`config.mk`:
```
export PLATFORM = ihp-sg13g2
export DESIGN_NAME = mod_data_mem_param_flat
export DESIGN_NICKNAME = d
export VERILOG_FILES = /design/src/rtl/mips_pkg.sv /design/src/rtl/mod_data_mem_param_if.sv /design/src/rtl/mod_mem_clr_seq.sv /design/src/rtl/mod_data_mem_param.sv /design/src/flat_wrapper.sv
export SDC_FILE = /design/constraint.sdc
export NUM_CORES = 2
export LEC_CHECK = 0
export ABC_AREA = 0
export BUFFER_PORTS_ARGS = -buffer_cell sg13g2_buf_1
export CAP_MARGIN = 20
export CORE_MARGIN = 30
export CORE_UTILIZATION = 50
export DETAILED_ROUTE_END_ITERATION = 12
export PLACE_DENSITY = 0.68
export SYNTH_ARGS = -nofsm -noshare
export SYNTH_HDL_FRONTEND = slang
export SYNTH_HIERARCHICAL = 1
export SYNTH_SLANG_ARGS = --single-unit
```
`constraint.sdc`:
```
create_clock -name clk -period 2.4 [get_ports clk]
set_input_delay 0.48 -clock clk [delete_from_list [all_inputs] [get_ports clk]]
set_output_delay 0.48 -clock clk [all_outputs]
set_load 0.005 [all_outputs]
```
`src/rtl/mips_pkg.sv`:
```
// rtl/mips_pkg.sv - shared constants, FSM encoding and index-width helper for the data memory
package mips_pkg;
  localparam int DATA_W_DEF = 32;
  localparam int DEPTH_DEF  = 64;

  typedef enum logic {
    MEM_IDLE  = 1'b0,
    MEM_CLEAR = 1'b1
  } mem_state_t;

  function automatic int idx_w(input int depth);
    return (depth > 1) ? $clog2(depth) : 1;
  endfunction
endpackage

```
`src/rtl/mod_data_mem_param_if.sv`:
```
// rtl/mod_data_mem_param_if.sv - load/store port and second read port of the data memory
interface mod_data_mem_param_if #(
  parameter int DATA_W = 32,
  parameter int ADDR_W = 32
) ();
  logic                  mem_read;
  logic                  mem_write;
  logic [DATA_W/8-1:0]   byte_en;
  logic [ADDR_W-1:0]     data_address_1;
  logic [DATA_W-1:0]     write_data;
  logic                  rd_req_2;
  logic [ADDR_W-1:0]     data_address_2;
  logic [DATA_W-1:0]     data_out_1;
  logic                  valid_1;
  logic [DATA_W-1:0]     data_out_2;
  logic                  valid_2;

  modport master (
    output mem_read, mem_write, byte_en, data_address_1, write_data, rd_req_2, data_address_2,
    input  data_out_1, valid_1, data_out_2, valid_2
  );

  modport slave (
    input  mem_read, mem_write, byte_en, data_address_1, write_data, rd_req_2, data_address_2,
    output data_out_1, valid_1, data_out_2, valid_2
  );
endinterface

```
`src/rtl/mod_mem_clr_seq.sv`:
```
// rtl/mod_mem_clr_seq.sv - clear sequencer: sweeps one word per cycle after reset or on request
module mod_mem_clr_seq
  import mips_pkg::*;
#(
  parameter int DEPTH      = DEPTH_DEF,
  parameter int CLR_ON_RST = 1,
  localparam int IDX_W     = idx_w(DEPTH)
) (
  input  logic             clk,
  input  logic             reset_n,
  input  logic             clr_req,
  output logic             busy,
  output logic             clr_we,
  output logic [IDX_W-1:0] clr_addr
);
  mem_state_t       state_q, state_d;
  logic [IDX_W-1:0] ptr_q;
  logic             last;

  assign last = (ptr_q == IDX_W'(DEPTH - 1));

  // Pointer sits at 0 while idle so a new sweep always starts from word 0
  always_ff @(posedge clk or negedge reset_n) begin
    if (!reset_n) begin
      state_q <= (CLR_ON_RST != 0) ? MEM_CLEAR : MEM_IDLE;
      ptr_q   <= '0;
    end else begin
      state_q <= state_d;
      if (state_q == MEM_IDLE || last) ptr_q <= '0;
      else                             ptr_q <= ptr_q + IDX_W'(1);
    end
  end

  always_comb begin
    state_d = state_q;
    case (state_q)
      MEM_IDLE:  if (clr_req) state_d = MEM_CLEAR;
      MEM_CLEAR: if (last)    state_d = MEM_IDLE;
      default:                state_d = MEM_IDLE;
    endcase
  end

  always_comb begin
    busy     = (state_q == MEM_CLEAR);
    clr_we   = busy;
    clr_addr = ptr_q;
  end
endmodule

```
`src/rtl/mod_data_mem_param.sv`:
```
// rtl/mod_data_mem_param.sv - byte-enabled data memory, registered read on two ports, sequenced clear
module mod_data_mem_param
  import mips_pkg::*;
#(
  parameter int DATA_W     = DATA_W_DEF,
  parameter int DEPTH      = DEPTH_DEF,
  parameter int ADDR_W     = 32,
  parameter int CLR_ON_RST = 1
) (
  input  logic                 clk,
  input  logic                 reset_n,
  input  logic                 clr_req,
  mod_data_mem_param_if.slave  bus,
  output logic                 busy,
  output logic                 addr_err
);
  localparam int IDX_W = idx_w(DEPTH);
  localparam int NB    = DATA_W / 8;

  logic [DATA_W-1:0] mem [DEPTH];
  logic              clr_we;
  logic [IDX_W-1:0]  clr_addr;
  logic              in_1, in_2, wr_ok, rd1_ok, rd2_ok, err_d;
  logic [IDX_W-1:0]  idx_1, idx_2;

  mod_mem_clr_seq #(.DEPTH(DEPTH), .CLR_ON_RST(CLR_ON_RST)) u_clr_seq (
    .clk      (clk),
    .reset_n  (reset_n),
    .clr_req  (clr_req),
    .busy     (busy),
    .clr_we   (clr_we),
    .clr_addr (clr_addr)
  );

  // Range check uses the full address so out-of-range values never alias after truncation
  assign in_1   = (bus.data_address_1 < ADDR_W'(DEPTH));
  assign in_2   = (bus.data_address_2 < ADDR_W'(DEPTH));
  assign idx_1  = bus.data_address_1[IDX_W-1:0];
  assign idx_2  = bus.data_address_2[IDX_W-1:0];
  assign wr_ok  = !busy && bus.mem_write && in_1;
  assign rd1_ok = !busy && bus.mem_read  && in_1;
  assign rd2_ok = !busy && bus.rd_req_2  && in_2;
  assign err_d  = !busy && ((((bus.mem_read || bus.mem_write) && !in_1)) || (bus.rd_req_2 && !in_2));

  always_ff @(posedge clk) begin
    if (clr_we) begin
      mem[clr_addr] <= '0;
    end else if (wr_ok) begin
      for (int i = 0; i < NB; i++)
        if (bus.byte_en[i]) mem[idx_1][8*i +: 8] <= bus.write_data[8*i +: 8];
    end
  end

  // Reads sample the array before this edge's write lands, giving read-first behaviour
  always_ff @(posedge clk or negedge reset_n) begin
    if (!reset_n) begin
      bus.data_out_1 <= '0;
      bus.data_out_2 <= '0;
      bus.valid_1    <= 1'b0;
      bus.valid_2    <= 1'b0;
      addr_err       <= 1'b0;
    end else begin
      bus.valid_1 <= rd1_ok;
      bus.valid_2 <= rd2_ok;
      addr_err    <= err_d;
      if (rd1_ok) bus.data_out_1 <= mem[idx_1];
      if (rd2_ok) bus.data_out_2 <= mem[idx_2];
    end
  end
endmodule

```
`src/flat_wrapper.sv`:
```
// flat-port wrapper written by rule: the top's interface ports become plain ports
module mod_data_mem_param_flat import mips_pkg::*;
#(
  parameter int DATA_W     = DATA_W_DEF,
  parameter int DEPTH      = DEPTH_DEF,
  parameter int ADDR_W     = 32,
  parameter int CLR_ON_RST = 1
)
  (clk, reset_n, clr_req, busy, addr_err, bus_mem_read, bus_mem_write, bus_byte_en, bus_data_address_1, bus_write_data, bus_rd_req_2, bus_data_address_2, bus_data_out_1, bus_valid_1, bus_data_out_2, bus_valid_2);
  mod_data_mem_param_if #(.DATA_W(DATA_W), .ADDR_W(ADDR_W)) bus_i ();
  input  logic clk;
  input  logic reset_n;
  input  logic clr_req;
  output logic busy;
  output logic addr_err;
  input wire logic [$bits(bus_i.mem_read)-1:0] bus_mem_read;
  input wire logic [$bits(bus_i.mem_write)-1:0] bus_mem_write;
  input wire logic [$bits(bus_i.byte_en)-1:0] bus_byte_en;
  input wire logic [$bits(bus_i.data_address_1)-1:0] bus_data_address_1;
  input wire logic [$bits(bus_i.write_data)-1:0] bus_write_data;
  input wire logic [$bits(bus_i.rd_req_2)-1:0] bus_rd_req_2;
  input wire logic [$bits(bus_i.data_address_2)-1:0] bus_data_address_2;
  output wire logic [$bits(bus_i.data_out_1)-1:0] bus_data_out_1;
  output wire logic [$bits(bus_i.valid_1)-1:0] bus_valid_1;
  output wire logic [$bits(bus_i.data_out_2)-1:0] bus_data_out_2;
  output wire logic [$bits(bus_i.valid_2)-1:0] bus_valid_2;
  assign bus_i.mem_read = bus_mem_read;
  assign bus_i.mem_write = bus_mem_write;
  assign bus_i.byte_en = bus_byte_en;
  assign bus_i.data_address_1 = bus_data_address_1;
  assign bus_i.write_data = bus_write_data;
  assign bus_i.rd_req_2 = bus_rd_req_2;
  assign bus_i.data_address_2 = bus_data_address_2;
  assign bus_data_out_1 = bus_i.data_out_1;
  assign bus_valid_1 = bus_i.valid_1;
  assign bus_data_out_2 = bus_i.data_out_2;
  assign bus_valid_2 = bus_i.valid_2;
  mod_data_mem_param #(.DATA_W(DATA_W), .DEPTH(DEPTH), .ADDR_W(ADDR_W), .CLR_ON_RST(CLR_ON_RST)) u_core (.clk(clk), .reset_n(reset_n), .clr_req(clr_req), .bus(bus_i), .busy(busy), .addr_err(addr_err));
endmodule
```
==> flow_metrics.py <==
metrics = {
    "finish": {
        "mostFrequentLayoutCells": "mux2_1 (2361), dfrbpq_1 (2121), tiehi (2048)",
        "multi_input_logic_area_um2": 97900,
        "area.sequential_um2": 104000,
        "utilization": 0.599,
        "final_net_count": 12561,
        "area.growth.synth_to_final_pct": 19.2,
        "mostFrequentLayoutCell": "mux2_1",
        "n_fill_cell": 20641,
        "layout-drive-gt1-share": 0.134,
    },
    "sta": {
        "worst_slew_pin_slew_ps": 698,
        "finalHoldViolCount": 0,
        "post-route-period-util": 1.00,
        "final_period_minus_worst_setup_slack_ps": 2400,
        "max_freq_ghz": 0.417,
        "maxSlewHeadroom": 0.722,
        "fin_skew_ps": 27.5,
        "holdWs_ps": 209,
        "fanout_violations": 1,
        "slew_viol_final": 0,
        "unrepaired_setup_endpoints_after_global_routing": "no",
        "setup_violations": 0,
    },
    "critical_path": {
        "critPathRequiredTime_ps": 2740,
        "critical_path_start_end_classification": "input port to register",
        "ff2ff_path_depth": 13,
        "worstSetupEndpointType": "register",
        "worst-endpoint-arrival_ps": 2740,
        "crit_path_max_fanout": 8,
        "regToRegStartpoint": "u_core/u_clr_seq/busy$_DFF_PN1_",
        "worst_reg_to_reg_setup_slack_ps": 180,
        "regToRegEndpoint": "u_core/mem[53][13]$_DFFE_PP_",
        "setup.worst_path.start_class": "input port",
    },
    "routing": {
        "dr_total_vias": 90281,
        "drt_pre_antenna_iters": 7,
        "drcViolationCount": 0,
        "drt.antenna.violating_nets": 0,
        "totalWireLength_um": 681000,
        "vias_per_cell": 7.23,
        "post_drt_wl_per_cell_um": 54.5,
        "drt_iter0_drc": 8594,
    },
    "power": {
        "vdd.ir_drop.worst_v": 0.0134,
        "design_power_total_mw": 93.4,
        "power_density_nw_per_um2": 355,
        "power.leakage_nw": 13100,
    },
    "logic_synthesis": {
        "seq_area_frac_synth": 0.472,
        "netlist_area_um2": 220000,
        "mean_syn_cell_area_um2": 24.4,
        "ys_seq_elements": 2122,
        "yosys_warnings": 5,
        "postSynth.topFlopCell": "dfrbpq_1",
        "postSynthCellCount": 9046,
        "synthDistinctLibCells": 42,
    },
    "outcome": {
        "failed_checks": "fanout limit",
        "outcome": "complete, but fails checks",
    },
    "clocking": {
        "clock_sinks": 2122,
        "clock_transition_at_the_register_clock_pins_on_the_worst_setup_and_hold_paths_after_cts_ps": 20,
        "cts-root-to-sink-buffers": 4,
        "cts_inserted_buffers": 347,
        "worstSkewPairLatency_ps": 480,
        "tritoncts": "built",
        "cts-htree-levels": 6,
        "root_buffer_cell": "buf_16",
    },
    "die": {
        "pin_count": 174,
        "fp-row-count": 175,
        "floorplan.die.width_um": 724,
        "initial_utilization": 0.502,
        "num_tap_cells": 0,
        "core_area_um2": 439000,
        "die-area_um2": 524000,
        "die_y_um": 724,
    },
    "flow_run": {
        "maxCapViolations": 0,
    },
    "min_path": {
        "min_from": "bus_rd_req_2",
        "worstHoldPathCells": 3,
        "worst_hold_path_type": "input port to register",
        "holdPathEnd": "u_core/addr_err$_DFF_PN0_",
    },
    "place": {
        "numPortBuffers": 173,
        "routabilityCongestion": 0.614,
        "hpwl_after_detailed_placement_um": 536000,
    },
    "global_routing": {
        "grt_pass1_vias": 89791,
        "grt_overflow_total": 0,
        "global_route_wire_length_before_repair_um": 909000,
        "antenna_found_initial": 23,
        "total_track_usage": 0.161,
        "maximum_number_of_pins_on_one_net_before_global_route_repair": 17,
    },
}
==> synth_stat cells, types with 17 or more instances <==
| library cell | n | area, µm² |
|---|---|---|
| a21o_1 | 27 | 343 |
| a21oi_1 | 124 | 1120 |
| a221oi_1 | 98 | 1420 |
| a22oi_1 | 264 | 2860 |
| and2_1 | 98 | 889 |
| and3_1 | 17 | 216 |
| buf_1 | 150 | 1090 |
| buf_16 | 34 | 1540 |
| buf_2 | 292 | 2650 |
| buf_4 | 380 | 5520 |
| buf_8 | 314 | 7410 |
| dfrbpq_1 | 2122 | 104000 |
| inv_1 | 58 | 316 |
| mux2_1 | 2361 | 42800 |
| mux4_1 | 818 | 31200 |
| nand2_1 | 228 | 1650 |
| nand2b_1 | 356 | 3230 |
| nand3_1 | 115 | 1040 |
| nand3b_1 | 25 | 318 |
| nand4_1 | 58 | 631 |
| nor2_1 | 257 | 1870 |
| nor2b_1 | 66 | 599 |
| nor3_1 | 199 | 1810 |
| nor3_2 | 20 | 327 |
| nor4_1 | 39 | 425 |
| o21ai_1 | 381 | 3460 |
| or2_1 | 75 | 680 |
==> registers in the layout, summed over array words and instances (netlist names) <==
register / flops
u_core/bus.data_out_1: 32
u_core/bus.valid_2: 1
u_core/u_clr_seq/busy: 1
u_core/mem: 2048
u_core/u_clr_seq/clr_addr: 6
u_core/addr_err: 1
u_core/bus.data_out_2: 32
u_core/bus.valid_1: 1
==> worst max-delay path, cell delays in order <==
cell and delay [ps]:
buf_1 60, nor4_2 170, nand4_1 480, buf_1 260, nor2_2 140, mux2_1 290
buf_8 140, nor3_1 330, buf_8 200, mux2_1 170
==> worst max path at each step <==
stage | from | to | slack, ps | cells after the start
finish | bus_data_address_1[7] | u_core/mem[63][19]$_DFFE_PP_ | 1 | 10
global route | u_core/u_clr_seq/busy$_DFF_PN1_ | u_core/mem[42][14]$_DFFE_PP_ | 50 | 13
CTS | u_core/u_clr_seq/busy$_DFF_PN1_ | u_core/mem[42][14]$_DFFE_PP_ | 40 | 13
detailed placement | bus_data_address_1[20] | u_core/mem[4][28]$_DFFE_PP_ | -550 | 12
global placement | bus_data_address_1[30] | u_core/mem[55][23]$_DFFE_PP_ | -490 | 12
floorplan | bus_data_address_1[30] | u_core/mem[21][1]$_DFFE_PP_ | 360 | 12
==> cell families after synthesis <==
family                 count (synthesis)  share of synthesized area
buffers and inverters               1230                     0.0841
AO/OA/AOI/OAI                        898                     0.0421
other                                  1                  0.0000329
multiplexers                        3180                      0.336
XOR/XNOR                               4                   0.000263
AND/OR/NAND/NOR                     1611                     0.0659
flip-flops                          2122                      0.472
==> power by group <==
group | switching [mW] | internal, mW
Clock | 11.8 | 22.9
Sequential | 0.0503 | 48.0
Combinational | 5.70 | 4.91
Total | 17.6 | 75.8
==> final cells by class <==
type | instances | area share
tie cells | 2048 | 0.0566
clock buffers | 378 | 0.0653
diodes | 8 | 0.000166
multi-input cells | 5693 | 0.373
flip-flops and latches | 2122 | 0.396
inverters | 60 | 0.00128
repair buffers | 2183 | 0.109
==> through the flow <==
stage,std cells,worst slack (ps),TNS (ps),cell area (µm²)
floorplan,11093,355,0,235000
global placement,12096,-493,-552120,245000
detailed placement,12105,-549,-603990,246000
CTS,12484,40.8,0,263000
global route,12489,53.3,0,263000
finish,12492,0.965,0,263000
==> what timing repair did <==
action,in CTS,in global routing
setup endpoints to repair,1985,167
hold buffers,0,0
gates resized for setup,3,5
setup buffers,1,0
==> metal layers <==
layer | share of wire | vias to the layer above | wire length, µm | GRT usage
Metal5 | 0.017 | - | 11800 | 0.00813
Metal4 | 0.088 | 450 | 60000 | 0.0241
Metal2 | 0.43 | 43852 | 294000 | 0.347
Metal3 | 0.46 | 5043 | 316000 | 0.273
Metal1 | - | 40936 | - | -
(Power assumes the default switching activity.)
